$ cat src/rtl/ay_bus_master.sv
// Host-side initiator for the AY-compatible sound-card bus.
// Turns single-word requests into phased BDIR/BC2/BC1 cycles with post-access recovery.
module ay_bus_master #(
    parameter int unsigned SETUP_CYC  = 2,
    parameter int unsigned STROBE_CYC = 4,
    parameter int unsigned HOLD_CYC   = 2,
    parameter int unsigned ADDR_WAIT  = 136,
    parameter int unsigned DATA_WAIT  = 664,
    parameter int unsigned GAP_CYC    = 2
) (
    input  logic       fclk,
    input  logic       res_n,
    input  logic       req,
    input  logic [1:0] cmd,
    input  logic [7:0] wdata,
    output logic       ready,
    output logic [7:0] rdata,
    output logic       rvalid,
    output logic [7:0] ayd_o,
    output logic       ayd_oe,
    input  logic [7:0] ayd_i,
    output logic       aybdir,
    output logic       aybc2,
    output logic       aybc1,
    output logic       aya8,
    output logic       aya9_n
);

    localparam int unsigned PH_W   = 4;
    localparam int unsigned RC_W   = 10;
    localparam int unsigned PH_MAX = (1 << PH_W) - 1;
    localparam int unsigned RC_MAX = (1 << RC_W) - 1;

    localparam logic [2:0] S_IDLE   = 3'd0;
    localparam logic [2:0] S_SETUP  = 3'd1;
    localparam logic [2:0] S_STROBE = 3'd2;
    localparam logic [2:0] S_HOLD   = 3'd3;
    localparam logic [2:0] S_RECOV  = 3'd4;

    localparam logic [1:0] CMD_ADDR = 2'b00;
    localparam logic [1:0] CMD_WR   = 2'b01;
    localparam logic [1:0] CMD_RD   = 2'b10;
    localparam logic [1:0] CMD_CFG  = 2'b11;

    // (BDIR,BC2,BC1) codes
    localparam logic [2:0] BUS_INACT = 3'b010;
    localparam logic [2:0] BUS_ADDR  = 3'b111;
    localparam logic [2:0] BUS_WR    = 3'b110;
    localparam logic [2:0] BUS_RD    = 3'b011;

    logic [2:0]      state_q, state_d;
    logic [PH_W-1:0] ph_cnt_q, ph_cnt_d;
    logic [RC_W-1:0] rc_cnt_q, rc_cnt_d;
    logic [1:0]      cmd_q, cmd_d;

    logic            ready_d;
    logic [7:0]      rdata_d;
    logic            rvalid_d;
    logic [7:0]      ayd_o_d;
    logic            ayd_oe_d;
    logic [2:0]      bus_d;
    logic            aya8_d;
    logic            aya9_n_d;

    function automatic logic [2:0] strobe_code(input logic [1:0] c);
        case (c)
            CMD_ADDR: strobe_code = BUS_ADDR;
            CMD_WR:   strobe_code = BUS_WR;
            CMD_RD:   strobe_code = BUS_RD;
            default:  strobe_code = BUS_ADDR;
        endcase
    endfunction

    function automatic logic [RC_W-1:0] recov_load(input logic [1:0] c);
        case (c)
            CMD_ADDR: recov_load = RC_W'(ADDR_WAIT);
            CMD_WR:   recov_load = RC_W'(DATA_WAIT);
            default:  recov_load = RC_W'(GAP_CYC);
        endcase
    endfunction

    // Next-state and next-output logic; outputs are registered below.
    always_comb begin
        state_d  = state_q;
        ph_cnt_d = ph_cnt_q;
        rc_cnt_d = rc_cnt_q;
        cmd_d    = cmd_q;
        ready_d  = ready;
        rdata_d  = rdata;
        rvalid_d = 1'b0;
        ayd_o_d  = ayd_o;
        ayd_oe_d = ayd_oe;
        bus_d    = {aybdir, aybc2, aybc1};
        aya8_d   = aya8;
        aya9_n_d = aya9_n;

        case (state_q)
            S_IDLE: begin
                if (req && ready) begin
                    state_d  = S_SETUP;
                    ph_cnt_d = PH_W'(SETUP_CYC);
                    cmd_d    = cmd;
                    ready_d  = 1'b0;
                    ayd_o_d  = (cmd == CMD_CFG) ? {4'hF, wdata[3:0]} : wdata;
                    ayd_oe_d = (cmd != CMD_RD);
                    bus_d    = BUS_INACT;
                    aya8_d   = 1'b1;
                    aya9_n_d = 1'b0;
                end
            end

            S_SETUP: begin
                if (ph_cnt_q == PH_W'(1)) begin
                    state_d  = S_STROBE;
                    ph_cnt_d = PH_W'(STROBE_CYC);
                    bus_d    = strobe_code(cmd_q);
                end else begin
                    ph_cnt_d = ph_cnt_q - PH_W'(1);
                end
            end

            S_STROBE: begin
                if (ph_cnt_q == PH_W'(1)) begin
                    state_d  = S_HOLD;
                    ph_cnt_d = PH_W'(HOLD_CYC);
                    bus_d    = BUS_INACT;
                    // read data is sampled on the edge that ends the strobe
                    if (cmd_q == CMD_RD) begin
                        rdata_d  = ayd_i;
                        rvalid_d = 1'b1;
                    end
                end else begin
                    ph_cnt_d = ph_cnt_q - PH_W'(1);
                end
            end

            S_HOLD: begin
                if (ph_cnt_q == PH_W'(1)) begin
                    state_d  = S_RECOV;
                    rc_cnt_d = recov_load(cmd_q);
                    ayd_o_d  = 8'h00;
                    ayd_oe_d = 1'b0;
                    aya8_d   = 1'b0;
                    aya9_n_d = 1'b1;
                end else begin
                    ph_cnt_d = ph_cnt_q - PH_W'(1);
                end
            end

            S_RECOV: begin
                if (rc_cnt_q == RC_W'(1)) begin
                    state_d = S_IDLE;
                    ready_d = 1'b1;
                end else begin
                    rc_cnt_d = rc_cnt_q - RC_W'(1);
                end
            end

            default: begin
                state_d  = S_IDLE;
                ready_d  = 1'b1;
                ayd_o_d  = 8'h00;
                ayd_oe_d = 1'b0;
                bus_d    = BUS_INACT;
                aya8_d   = 1'b0;
                aya9_n_d = 1'b1;
            end
        endcase
    end

    // State and output registers; reset forces the bus inactive immediately.
    always_ff @(posedge fclk or negedge res_n) begin
        if (!res_n) begin
            state_q  <= S_IDLE;
            ph_cnt_q <= '0;
            rc_cnt_q <= '0;
            cmd_q    <= CMD_ADDR;
            ready    <= 1'b1;
            rdata    <= 8'h00;
            rvalid   <= 1'b0;
            ayd_o    <= 8'h00;
            ayd_oe   <= 1'b0;
            aybdir   <= BUS_INACT[2];
            aybc2    <= BUS_INACT[1];
            aybc1    <= BUS_INACT[0];
            aya8     <= 1'b0;
            aya9_n   <= 1'b1;
        end else begin
            state_q  <= state_d;
            ph_cnt_q <= ph_cnt_d;
            rc_cnt_q <= rc_cnt_d;
            cmd_q    <= cmd_d;
            ready    <= ready_d;
            rdata    <= rdata_d;
            rvalid   <= rvalid_d;
            ayd_o    <= ayd_o_d;
            ayd_oe   <= ayd_oe_d;
            aybdir   <= bus_d[2];
            aybc2    <= bus_d[1];
            aybc1    <= bus_d[0];
            aya8     <= aya8_d;
            aya9_n   <= aya9_n_d;
        end
    end

    // Parameters must fit the 4-bit phase and 10-bit recovery counters.
    always @(posedge fclk) begin
        assert (SETUP_CYC  >= 32'd1 && SETUP_CYC  <= PH_MAX) else $error("SETUP_CYC out of range");
        assert (STROBE_CYC >= 32'd1 && STROBE_CYC <= PH_MAX) else $error("STROBE_CYC out of range");
        assert (HOLD_CYC   >= 32'd1 && HOLD_CYC   <= PH_MAX) else $error("HOLD_CYC out of range");
        assert (ADDR_WAIT  >= 32'd1 && ADDR_WAIT  <= RC_MAX) else $error("ADDR_WAIT out of range");
        assert (DATA_WAIT  >= 32'd1 && DATA_WAIT  <= RC_MAX) else $error("DATA_WAIT out of range");
        assert (GAP_CYC    >= 32'd1 && GAP_CYC    <= RC_MAX) else $error("GAP_CYC out of range");
    end

endmodule

$ cat config.mk
export PLATFORM = ihp-sg13g2
export DESIGN_NAME = ay_bus_master
export DESIGN_NICKNAME = d
export VERILOG_FILES = /design/src/rtl/ay_bus_master.sv
export SDC_FILE = /design/constraint.sdc
export NUM_CORES = 1
export LEC_CHECK = 0
export ABC_AREA = 1
export BUFFER_PORTS_ARGS = -buffer_cell sg13g2_buf_1
export CORE_ASPECT_RATIO = 1.1
export CORE_MARGIN = 18
export CORE_UTILIZATION = 55
export DETAILED_ROUTE_END_ITERATION = 7
export PLACE_DENSITY = 0.85
export SYNTH_ARGS = -nofsm -noshare
export SYNTH_HDL_FRONTEND = slang
export SYNTH_SLANG_ARGS = --single-unit
$ cat constraint.sdc
create_clock -name fclk -period 1.23 [get_ports fclk]
set_clock_uncertainty 0.2 [all_clocks]
set_input_delay 0.246 -clock fclk [delete_from_list [all_inputs] [get_ports fclk]]
set_output_delay 0.246 -clock fclk [all_outputs]
set_load 0.1 [all_outputs]
After elaboration in Yosys (flattened, before gate mapping)
Cells that the tools add are included.
- reductions and logical operators: 16
- bitwise gates (word level): 3
- mux-type cells: 36
- eq/ne operators: 17
- add/sub/neg operators: 2
- operators with widths (operator ; number):
    $pmux 10 s2 ; 2
    $mux 8 ; 3
    $pmux 8 s3 ; 1
    $mux 3 ; 7
    $mux 10 ; 2
    $mux 4 ; 4
    $ne 2x2->1 const B ; 8
    $pmux 4 s4 ; 1
    $pmux 3 s5 ; 1
    $reduce_and 3->1 ; 5
    $pmux 1 s3 ; 4
    $pmux 3 s4 ; 1
    $eq 10x1->1 const B ; 1
    $sub 10x1->10 const B ; 1
    $mux 1 ; 9
    $eq 3x2->1 const B ; 2
    $pmux 3 s2 ; 1
    $reduce_or 3->1 ; 2
    $reduce_and 5->1 ; 1
    $eq 2x2->1 const B ; 2
    $eq 4x1->1 const B ; 1
    $reduce_and 4->1 ; 1
    $reduce_bool 4->1 ; 1
    $sub 4x1->4 const B ; 1
    10 further kinds ; 12
- word-level logic and storage cells: 88
- flip-flop bits (word level): 43

Depth between registers and ports, before layout
Gate-level depths: netlist (run 1).
- depth after elaboration: 4
- gate-level depth with buffers: 9

Worst setup path after synthesis (run 1)
No wires, ideal clock.
- path type: register -> register
- start: register state_q[0]
- end: register ayd_o[1]
- setup slack: 0.095 ns
- cell stages (with the launch flop): 10
- library setup time: 0.130 ns
- path buffers: 1
- arrival time: 0.805 ns
- path through: dfrbpq_1 > nand2_1 > nor2_1 > inv_1 > nor2_1 > nor2_2 > nand3_1 > buf_4 > nand2_1 > o21ai_1
- longest elaborated chain between the ends: 4
- ends and longest elaborated chain (element ; RTL line ; text):
    start, declared ; 51 ; logic [2:0] state_q, state_d;
    start signal, assigned ; 189 ; state_q <= state_d;
    $eq 3x3->1 (tied with other cells) ; 97 ; case (state_q)
    $reduce_or 3->1 (no source line) ; - ;
    $not 1->1 (no source line) ; - ;
    $reduce_and 3->1 (no source line) ; - ;
    end signal, assigned ; 196 ; ayd_o <= ayd_o_d;
    end, declared ; 19 ; output logic [7:0] ayd_o,
Parallel ways exist; a longest one is shown, timed or not.
A chain may end at the register's enable or synchronous reset.

Worst setup path after layout (run 1)
- start: register ph_cnt_q[1]
- end: register ayd_o[6]
- longest elaborated chain between the ends: 3
- ends and longest elaborated chain (element ; RTL line ; text):
    start, declared ; 52 ; logic [PH_W-1:0] ph_cnt_q, ph_cnt_d;
    start signal, assigned ; 190 ; ph_cnt_q <= ph_cnt_d;
    $eq 4x1->1 ; 138 ; if (ph_cnt_q == PH_W'(1)) begin
    $ne 2x2->1 (no source line) ; - ;
    $reduce_and 3->1 (no source line) ; - ;
Every way passes these cells.

==> results of run 1 <==
final timing paths:
| kind | cells after the start | end | start | slack (ns) |
|---|---|---|---|---|
| setup / recovery | 10 | ayd_o[6] | ph_cnt_q[1] | -0.18 |
| hold / removal | 3 | ayd_o[5] | wdata[5] | 0.02 |
| setup reg to reg | 10 | ayd_o[6] | ph_cnt_q[1] | -0.18 |
| hold reg to reg | 2 | aybdir | aybdir | 0.11 |
| max in group asynchronous | 3 | state_q[1] | res_n | 0.36 |
| min in group asynchronous | 1 | ayd_o[6] | res_n | 0.10 |
layout make-up:
cell class | instances | share of cell area [%]
multi-input cells | 168 | 30.2
repair buffers | 112 | 21.3
inverters | 39 | 4.58
clock inverters | 6 | 0.640
clock buffers | 9 | 2.56
tie cells | 1 | 0.142
flip-flops and latches | 42 | 40.5
cell usage in the layout (no fill, tap or decap), types with 2 or more instances in the layout:
master	synthesis	routed
sg13g2_nor2b_1	3	2
sg13g2_nand3_1	8	8
sg13g2_inv_4	2	3
sg13g2_nand2_1	62	41
sg13g2_a21oi_2	0	2
sg13g2_buf_1	3	63
sg13g2_nand4_1	2	2
sg13g2_nor2_1	24	17
sg13g2_a21oi_1	12	10
sg13g2_dlygate4sd3_1	0	13
sg13g2_o21ai_1	37	37
sg13g2_dfrbpq_1	42	35
sg13g2_dfrbpq_2	0	7
sg13g2_buf_8	0	2
sg13g2_xnor2_1	4	4
sg13g2_buf_2	0	28
sg13g2_inv_2	2	3
sg13g2_nand2_2	3	24
sg13g2_nor3_2	0	2
sg13g2_buf_4	2	14
sg13g2_nor3_1	5	3
sg13g2_inv_1	35	39
sg13g2_nor2_2	4	11
sg13g2_nand2b_1	3	3
sequential cells by signal (all words and copies together) (netlist names):
| name | cells |
|---|---|
| rc_cnt_q | 10 |
| ayd_o | 8 |
| rdata | 8 |
| ph_cnt_q | 4 |
| state_q | 3 |
| cmd_q | 2 |
| aya8 | 1 |
| aya9_n | 1 |
| aybc1 | 1 |
| aybdir | 1 |
| ayd_oe | 1 |
| ready | 1 |
| rvalid | 1 |
metal layers:
layer   GRT usage (%)  wire [um]  vias to the layer above
Metal1              -          -                     1076
Metal2           23.3       5470                     1149
Metal3           10.2       3590                      182
Metal4          0.897       1450                        2
Metal5              0          7                        -
power breakdown:
part	switching (uW)	internal [uW]
clock	349	284
sequential	249	2510
combinational	2100	976
total	2700	3770
per-stage QoR:
stage | std cells | worst slack, ns
final | 377 | -0.179
after global routing | 377 | -0.208
after CTS | 353 | -0.0182
after detailed placement | 324 | -0.0194
after global placement | 324 | -0.00136
after floorplan | 255 | 0.0949
synthesized netlist by cell type (all sizes together):
master  instances
a21oi          12
buf             5
dfrbpq         42
inv            39
nand2          65
nand2b          4
nand3           8
nand4           2
nor2           28
nor2b           3
nor3            5
o21ai          37
tiehi           1
xnor2           4
worst max-delay path, stage by stage (launching register included):
cell and delay [ns]:
sg13g2_dfrbpq_2 0.20, sg13g2_inv_1 0.05, sg13g2_nand2_2 0.05, sg13g2_nor2_2 0.13, sg13g2_nor2_2 0.08, sg13g2_nor2_2 0.08, sg13g2_nand3_1 0.13, sg13g2_buf_4 0.13
sg13g2_buf_16 0.08, sg13g2_nand2_1 0.05, sg13g2_o21ai_1 0.07
logic make-up (layout without fill, tap and decap cells):
| group | after synthesis | count (layout) |
|---|---|---|
| XOR/XNOR | 4 | 4 |
| AND/OR/NAND/NOR | 115 | 115 |
| flip-flops | 42 | 42 |
| other | 1 | 1 |
| buffers and inverters | 44 | 166 |
| AO/OA/AOI/OAI | 49 | 49 |
what timing repair did:
action                                  in CTS  in global routing
hold endpoints to repair                    13                  0
pin swaps                                    1                 16
gates resized for setup                      1                 48
endpoints found under the setup margin       8                 37
setup buffers                                1                 24
hold buffers                                13                  0
==> summary.md, run 1 <==
| Metric | Value |
|---|---|
| Run status | `complete, but fails checks` |
| Failing checks | `negative setup slack` |
| Startpoint Class | `flop` |
| Power per standard cell area | `1270 nW/um^2` |
| Post-synth design cell area | `3750 sq um` |
| Most area-consuming cells after synthesis | `sg13g2_dfrbpq_1 (55%), sg13g2_nand2_1 (12%), sg13g2_o21ai_1 (8.9%), sg13g2_inv_1 (5.1%), sg13g2_nor2_1 (4.6%)` |
| Highest fanout seen on the critical path | `8` |
| Antenna diode count | `0` |
| CTS HTree Levels | `3` |
| Die Outline Area | `14,100 sq um` |
| Die span in x | `115 um` |
| Number of antenna violations at the first check in global routing | `0` |
| Avg Inst Size Synth | `14.7 sq um` |
| Total cell area at the placement stage | `4330 sq um` |
| Max Buffers Root-to-Sink | `2` |
| Part of the Yosys area used for sequential elements | `54.8%` |
| Count of endpoints failing setup in the final report | `30` |
| CTS root buf | `sg13g2_buf_4` |
| #FFs+latches synth | `42` |
| Sequential cell area in the final layout | `2070 sq um` |
| Starting Density | `~58%` |
| First-pass GRT wire length | `13,000 um` |
| Final weighted congestion in routability-driven placement | `0.522` |
| Via-per-instance ratio | `6.39` |
| Max Clock Freq | `approximately 710 MHz` |
| Clock latency at the later pin of the worst-skew pair | `0.23 ns` |
| Cell variety after synth | `20` |
| DR iter-0 viols | `257` |
| Number of hold violations in the final report | `0` |
| Setup total negative slack | `-2.22 ns` |
| Y dimension of the die | `between 100 and 150 um` |
| Multiplexer fraction of the synthesized cell area | `0%` |
| Count of nets after finishing | `394` |
| Fill cell count | `between 200 and 250` |
| Number of max-fanout violations in the final report | `0` |
| Overall power after layout | `6470 uW` |
| Final worst slack | `-0.179 ns` |
| CTS clk-pin slew, worst paths | `around 0.050 ns` |
| Post-synth net total | `276` |
| Footprint of the multi-input gates | `between 1500 and 2000 sq um` |
| Simple-Gate Fraction of Synth Area | `24.2%` |
| Max Slew Vio Count | `0` |
| Max rail drop VDD | `27.3 mV` |
| Post-Synthesis Cells | `255` |
| Vias in the first global route | `2,033` |
| Global-route congestion overflow total | `0` |
| Main combinational cell family by area after synthesis | `simple AND/OR/NAND/NOR gates` |
| Critical setup path kind | `flop to flop` |
| Clock buffers created by TritonCTS | `9` |
| 1st-pass router iterations | `4` |
| Worst setup EP type | `flop` |
| Overall routing resource usage | `just over 8%` |
| CTS tree | `done` |
| Detailed placer's ending HPWL | `5330 um` |
| Dominant cell type by area after synthesis | `sg13g2_dfrbpq_1` |
| Max Cap Violations | `0` |
| Boundary pin count | `45` |
| Data required, critical path | `between 1 and 1.5 ns` |
| Cell row count | `22` |
| Tap cells | `0` |
| Worst slew pin tran | `about 0.26 ns` |
| RSZ-0062 raised after global routing | `yes` |
| Post-route ant nets | `0` |
| Final core utilization | `78.5%` |
| Final standard cell area without fillers | `5110 sq um` |
| Leakage dissipation | `between 0.1 and 0.15 uW` |
| Routed WL per cell | `~28 um` |
| Routed WL | `10,500 um` |
| Maximum number of pins on one net before global-route repair | `9` |
| Number of warnings reported in the yosys synthesis log | `1` |
| Residual DRC | `0` |
| Input/output buffers | `43` |
| Via count of the routed design | `2,409` |
| Crit share post-route | `115%` |
| Clock Sink Count | `42` |
| CP Data Arrival Time | `1.31 ns` |
| Worst hold slack | `0.0198 ns` |
| Hold/Removal Path Class | `primary input to flop` |
| Share of the synthesized area in compound gates (AO/OA/AOI/OAI) | `11.8%` |
| Proportion of layout cells with a drive suffix above 1 | `26.3%` |
| Core area | `6510 sq um` |
| Minimum period implied by the final worst setup slack | `between 1 and 1.5 ns` |
| Xor/xnor share of the synthesized area | `1.55%` |
| Worst slew slack as a fraction of its limit | `89.7%` |
| Area share of the largest cell type after synthesis | `54.8%` |
| Area grow syn2layout | `36.0%` |
Note: power is estimated with default switching activity, not from simulation.
==> run 2, diff against run 1 <==
--- a/config.mk
+++ b/config.mk
@@ -7,7 +7,6 @@
 export LEC_CHECK = 0
 export ABC_AREA = 1
 export BUFFER_PORTS_ARGS = -buffer_cell sg13g2_buf_1
-export CORE_ASPECT_RATIO = 1.1
 export CORE_MARGIN = 18
 export CORE_UTILIZATION = 55
 export DETAILED_ROUTE_END_ITERATION = 7
==> run 2 against run 1 <==
The flow still finishes with violations (negative setup slack); final cell count is 0.53% higher; first-iteration DRC count is 8.6% higher; combinational power is 2% lower; sequential share of layout area is 0.75 points lower; die area hardly changed; count of clock-buffer cells in the layout stayed put; non-clock buffer count is 2 higher; via count is 3.3% higher; sequential cell count stayed put; critical path depth is 2 lower; global-route usage is 0.62 points higher; design area is 1.9% higher; largest power group unchanged.
==> summary.md, run 2 (synthesized netlist as in run 1, its figures left out) <==
| Metric | Value |
|---|---|
| Run status | `complete, but fails checks` |
| Failing checks | `negative setup slack` |
| Most common cell after layout, fill and taps aside | `sg13g2_buf_1` |
| Relative contribution of the clock network to total power | `about 10%` |
| Final worst slack | `-0.143 ns` |
| RSZ-0062 raised after global routing | `yes` |
| Power per standard cell area | `1230 nW/um^2` |
| Leakage dissipation | `0.136 uW` |
| Worst hold slack | `0.0316 ns` |
| Via count of the routed design | `~2,500` |
| Max Slew Vio Count | `0` |
| Startpoint Class | `flop` |
| P_int | `3680 uW` |
| Max rail drop VDD | `26.7 mV` |
| Number of max-fanout violations in the final report | `0` |
| Max Buffers Root-to-Sink | `2` |
| Sequential cell fraction of total power | `43.2%` |
| Registers with the highest flip-flop counts | `rc_cnt_q (10), ayd_o (8), rdata (8)` |
| First-pass GRT wire length | `13,800 um` |
| Core area | `6520 sq um` |
| Critical setup path kind | `flop to flop` |
| Crit-path max cell delay | `0.20 ns` |
| Number of cells traversed by the worst register-to-register path | `8` |
| CTS clk-pin slew, worst paths | `roughly 0.05 ns` |
| Number of hold violations in the final report | `0` |
| Max Clock Freq | `728 MHz` |
| Antenna diode count | `0` |
| Flip-flop count of the largest register, all copies and words added | `10` |
| Via-per-instance ratio | `roughly 6.6` |
| Worst slew slack as a fraction of its limit | `between 90% and 100%` |
| Count of nets after finishing | `396` |
| Count of endpoints failing setup in the final report | `33` |
| Combinational fraction of design power | `46.8%` |
| Y dimension of the die | `between 100 and 150 um` |
| Metal4 wire len | `2000 um` |
| DR iter-0 viols | `279` |
| Die Outline Area | `between 10,000 and 15,000 sq um` |
| Sequence of cells on the critical path | `nor2_2, nand2_1, nor2_2, inv_1, nand3_1, inv_1, a21oi_1, nand2_1` |
| CTS root buf | `sg13g2_buf_4` |
| Residual DRC | `0` |
| Crit share post-route | `112%` |
| Highest layer used for signal routing | `Metal5` |
| Power dissipated by switching net loads | `2730 uW` |
| Max Cap Violations | `0` |
| Critical R2R Launch | `state_q[1]` |
| 1st-pass router iterations | `5` |
| Global-route congestion overflow total | `0` |
| Boundary pin count | `45` |
| Clock buffers created by TritonCTS | `9` |
| Final weighted congestion in routability-driven placement | `0.505` |
| Crit Reg-Reg Endpoint | `ph_cnt_q[1]` |
| Total length of routed Metal3 wires | `about 4000 um` |
| Maximum number of pins on one net before global-route repair | `9` |
| Data required, critical path | `between 1 and 1.5 ns` |
| CTS tree | `done` |
| Routed WL per cell | `29.5 um` |
| Tap cells | `0` |
| End point of the critical path | `ph_cnt_q[1]` |
| Worst setup slack for register-to-register paths | `-0.14 ns` |
| Detailed placer's ending HPWL | `5520 um` |
| Starting Density | `between 50% and 60%` |
| Worst setup EP type | `flop` |
| Area grow syn2layout | `38.6%` |
| Vias in the first global route | `2,079` |
| Input/output buffers | `43` |
| Overall routing resource usage | `8.90%` |
| Routed length on Metal2 | `5260 um` |
| Crit path max-delay cell type | `sg13g2_dfrbpq_2` |
| Post-route ant nets | `0` |
| Minimum period implied by the final worst setup slack | `between 1 and 1.5 ns` |
| Cell row count | `21` |
| CTS HTree Levels | `3` |
| Placed cells | `about 330` |
| Switching Fraction | `42.6%` |
| Worst slew pin tran | `0.238 ns` |
| Most frequent cells in the layout | `sg13g2_buf_1 (59), sg13g2_nand2_1 (41), sg13g2_inv_1 (39)` |
| Count of placed standard cells in the final layout, fillers left out | `379` |
| Launch point of the critical path | `state_q[1]` |
| Routed WL | `11,200 um` |
| CP Data Arrival Time | `1.27 ns` |
| Clock Sink Count | `42` |
| Highest fanout seen on the critical path | `4` |
| Register with the most flip-flops | `rc_cnt_q` |
| Clock latency at the later pin of the worst-skew pair | `about 0.23 ns` |
| Die span in x | `between 100 and 150 um` |
| Proportion of layout cells with a drive suffix above 1 | `between 20% and 30%` |
| Hold/Removal Path Class | `primary input to flop` |
| Number of antenna violations at the first check in global routing | `0` |
## run 2: cell types whose count changed in the layout (fill, tap and decap cells not counted), sizes merged
cell / before / now
buf: 108 / 110
## run 2: repair_timing
item | in CTS | in global routing
resized for setup | 2 | 53
setup buffers | 1 | 25
hold buffers | 13 | 0
setup endpoints to repair | 11 | 41
endpoints found under the hold margin | 13 | 0
pin swaps | 1 | 17
## run 2: per-stage QoR
| step | instance area [sq um] | power (uW) | TNS (ns) | setup slack, ns | util (%) |
|---|---|---|---|---|---|
| floorplan | 3750 | 4540 | 0 | 0.0949 | - |
| global placement | 4400 | 5130 | 0 | 0.00675 | 67.5 |
| detailed placement | 4400 | 5220 | -0.156 | -0.0257 | 67.5 |
| CTS | 4790 | 5840 | -0.00809 | -0.00809 | 73.5 |
| global route | 5200 | 6690 | -4.37 | -0.224 | 79.8 |
| finish | 5200 | 6410 | -1.52 | -0.143 | 79.8 |
## run 2: cell type report
class	instances	area [sq um]
tie	1	7.26
inverter	39	234
fill	199	1310
clock buffer	9	131
timing repair buffer	114	1170
sequential	42	2070
multi-input combinational	168	1550
clock inverter	6	32.7
## run 2: power groups by stage
| stage | Sequential (uW) | Clock [uW] | Combinational, uW |
|---|---|---|---|
| after floorplan | 3420 | 0 | 1120 |
| after global placement | 2700 | 0 | 2430 |
| after detailed placement | 2710 | 0 | 2510 |
| after CTS | 2690 | 606 | 2540 |
| after global routing | 2810 | 699 | 3180 |
| final | 2770 | 639 | 3000 |
## run 2: worst max-delay path: cells and delay by family (launching register included)
family                 cells  cell delay, ns
AO/OA/AOI/OAI              1            0.10
buffers and inverters      2            0.16
flip-flops                 1            0.20
AND/OR/NAND/NOR            5            0.58
## run 2: per-layer routing
layer   vias to the layer above  track usage, %
Metal1                     1081               -
Metal2                     1162            24.8
Metal3                      244            11.6
Metal4                        2            1.09
Metal5                        -               0
## run 2: worst min-delay path by stage
| stage | end | cells after the start | from | slack (ns) |
|---|---|---|---|---|
| after floorplan | aya9_n | 2 | aya9_n | 0.07 |
| after global placement | aya8 | 2 | aya8 | 0.08 |
| after detailed placement | aya8 | 2 | aya8 | 0.08 |
| after CTS | ayd_o[7] | 3 | wdata[7] | 0.0009 |
| after global routing | ayd_o[4] | 3 | wdata[4] | 0.01 |
| final | ayd_o[4] | 3 | wdata[4] | 0.03 |
==> run 3, diff against run 2 <==
--- a/config.mk
+++ b/config.mk
@@ -10,6 +10,7 @@
 export CORE_MARGIN = 18
 export CORE_UTILIZATION = 55
 export DETAILED_ROUTE_END_ITERATION = 7
+export MAX_ROUTING_LAYER = Metal4
 export PLACE_DENSITY = 0.85
 export SYNTH_ARGS = -nofsm -noshare
 export SYNTH_HDL_FRONTEND = slang
==> run 3 against run 2 <==
The run still ends with negative setup slack unresolved; first-iteration DRC count is 22% higher; count of clock-buffer cells in the layout unchanged; power about the same; critical endpoint is now rdata[2]; largest cell class unchanged; largest power group unchanged.
==> summary.md, run 3 (synthesized netlist as in run 1, its figures left out) <==
| Metric | Value |
|---|---|
| Area grow syn2layout | `38.9%` |
| Run status | `complete, but fails checks` |
| Proportion of layout cells with a drive suffix above 1 | `27.8%` |
| DR iter-0 viols | `between 300 and 400` |
| Worst hold slack | `between 0.03 and 0.04 ns` |
| Routed WL | `between 10,000 and 15,000 um` |
| Launch point of the critical path | `ph_cnt_q[2]` |
| Clock buffers created by TritonCTS | `9` |
| Vias in the first global route | `around 2,100` |
| Via count of the routed design | `2,534` |
| Startpoint Class | `flop` |
| Worst slew pin tran | `0.261 ns` |
| Residual DRC | `0` |
| Overall power after layout | `~6400 uW` |
| Registers with the highest flip-flop counts | `rc_cnt_q (10), ayd_o (8), rdata (8)` |
| Die Outline Area | `~14,000 sq um` |
| Maximum number of pins on one net before global-route repair | `9` |
| Count of endpoints failing setup in the final report | `36` |
| RSZ-0062 raised after global routing | `yes` |
| Final weighted congestion in routability-driven placement | `between 0.6 and 0.7` |
| Leakage dissipation | `roughly 0.13 uW` |
| Total length of routed Metal3 wires | `4140 um` |
| Number of hold violations in the final report | `0` |
| Pre-CTS WS | `-0.0257 ns` |
| Metal4 wire len | `1740 um` |
| Worst setup EP type | `flop` |
| CTS clk-pin slew, worst paths | `~0.050 ns` |
| Global-route congestion overflow total | `0` |
| Register with the most flip-flops | `rc_cnt_q` |
| Post-route ant nets | `0` |
| Max Buffers Root-to-Sink | `2` |
| Power per standard cell area | `1230 nW/um^2` |
| Input/output buffers | `43` |
| Flip-flop count of the largest register, all copies and words added | `10` |
| CP Data Arrival Time | `1.24 ns` |
| Failing checks | `negative setup slack` |
| Crit share post-route | `108%` |
| Clock Sink Count | `42` |
| Cell row count | `21` |
| Count of nets after finishing | `around 400` |
| Final worst slack | `-0.102 ns` |
| Worst slew slack as a fraction of its limit | `89.6%` |
| Max Slew Vio Count | `0` |
| Most frequent cells in the layout | `sg13g2_buf_1 (61), sg13g2_inv_1 (40), sg13g2_nand2_1 (40)` |
| Origin of the worst min-delay path | `wdata[7]` |
| Hold/Removal Path Class | `primary input to flop` |
| Tap cells | `0` |
| CTS HTree Levels | `3` |
| Via-per-instance ratio | `around 6.7` |
| Core area | `6520 sq um` |
| First-pass GRT wire length | `13,800 um` |
| Data required, critical path | `1.14 ns` |
| Critical setup path kind | `flop to flop` |
| Clock latency at the later pin of the worst-skew pair | `0.23 ns` |
| Detailed placer's ending HPWL | `about 5500 um` |
| Die span in x | `119 um` |
| Routed length on Metal2 | `5430 um` |
| Highest fanout seen on the critical path | `5` |
| CTS tree | `done` |
| Critical R2R Launch | `ph_cnt_q[2]` |
| Max Cap Violations | `0` |
| Y dimension of the die | `119 um` |
| 1st-pass router iterations | `5` |
| CTS root buf | `sg13g2_buf_4` |
| Antenna diode count | `0` |
| Starting Density | `57.6%` |
| Boundary pin count | `45` |
| Most common cell after layout, fill and taps aside | `sg13g2_buf_1` |
| Max Clock Freq | `751 MHz` |
| Routed WL per cell | `approximately 30 um` |
| Max rail drop VDD | `12.3 mV` |
| Number of max-fanout violations in the final report | `0` |
| Highest layer used for signal routing | `Metal4` |
| Overall routing resource usage | `12.4%` |
| Number of antenna violations at the first check in global routing | `0` |
| Minimum period implied by the final worst setup slack | `1.33 ns` |
==> run 3: what timing repair did <==
| item | 4_1_cts | 5_1_grt |
|---|---|---|
| pin swaps | 1 | 15 |
| endpoints found under the setup margin | 11 | 41 |
| endpoints found under the hold margin | 13 | 0 |
| setup buffers | 1 | 27 |
| hold buffers | 13 | 0 |
| gates resized for setup | 2 | 52 |
==> run 3: worst paths after layout <==
kind | to | slack (ns) | cells after the start
worst max-delay path | rdata[2] | -0.10 | 9
worst min-delay path | ayd_o[7] | 0.03 | 3
worst max register to register | rdata[2] | -0.10 | 9
worst min register to register | rdata[0] | 0.09 | 2
max in group asynchronous | rc_cnt_q[4] | 0.41 | 3
min in group asynchronous | ayd_oe | 0.17 | 1
==> run 3: power by group <==
| part | switching, uW | total (uW) | internal, uW |
|---|---|---|---|
| Clock | 347 | 631 | 284 |
| Combinational | 2120 | 3010 | 889 |
| Sequential | 252 | 2770 | 2510 |
| Total | 2720 | 6410 | 3690 |
==> run 3: cell type report <==
cell class	instances	area (sq um)
Clock buffer	9	131
Inverter	39	232
Multi-Input combinational cell	168	1550
Fill cell	211	1300
Sequential cell	42	2070
Clock inverter	6	32.7
Tie cell	1	7.26
Timing Repair Buffer	116	1190
==> run 3: stage by stage <==
step | instance area (sq um) | setup TNS, ns | utilization (%) | cells
6_report | 5210 | -1.39 | 80.0 | 381
3_3_place_gp | 4400 | 0 | 67.5 | 325
4_1_cts | 4790 | -0.00809 | 73.5 | 354
5_1_grt | 5210 | -4.12 | 80.0 | 381
3_5_place_dp | 4400 | -0.156 | 67.5 | 325
2_1_floorplan | 3750 | 0 | - | 255
==> run 3: worst max-delay path, stage by stage, from the launching register on <==
cell,delay (ns)
sg13g2_dfrbpq_2,0.20
sg13g2_inv_4,0.03
sg13g2_nand2_2,0.05
sg13g2_nor2_2,0.10
sg13g2_nand3_1,0.15
sg13g2_inv_2,0.08
sg13g2_nand2_2,0.11
sg13g2_buf_2,0.12
sg13g2_buf_8,0.08
sg13g2_o21ai_1,0.10
==> run 3: per-layer routing <==
layer | up-vias | track usage (%)
Metal1 | 1083 | -
Metal2 | 1182 | 24.8
Metal5 | - | -
Metal4 | 0 | 1.16
Metal3 | 269 | 11.6
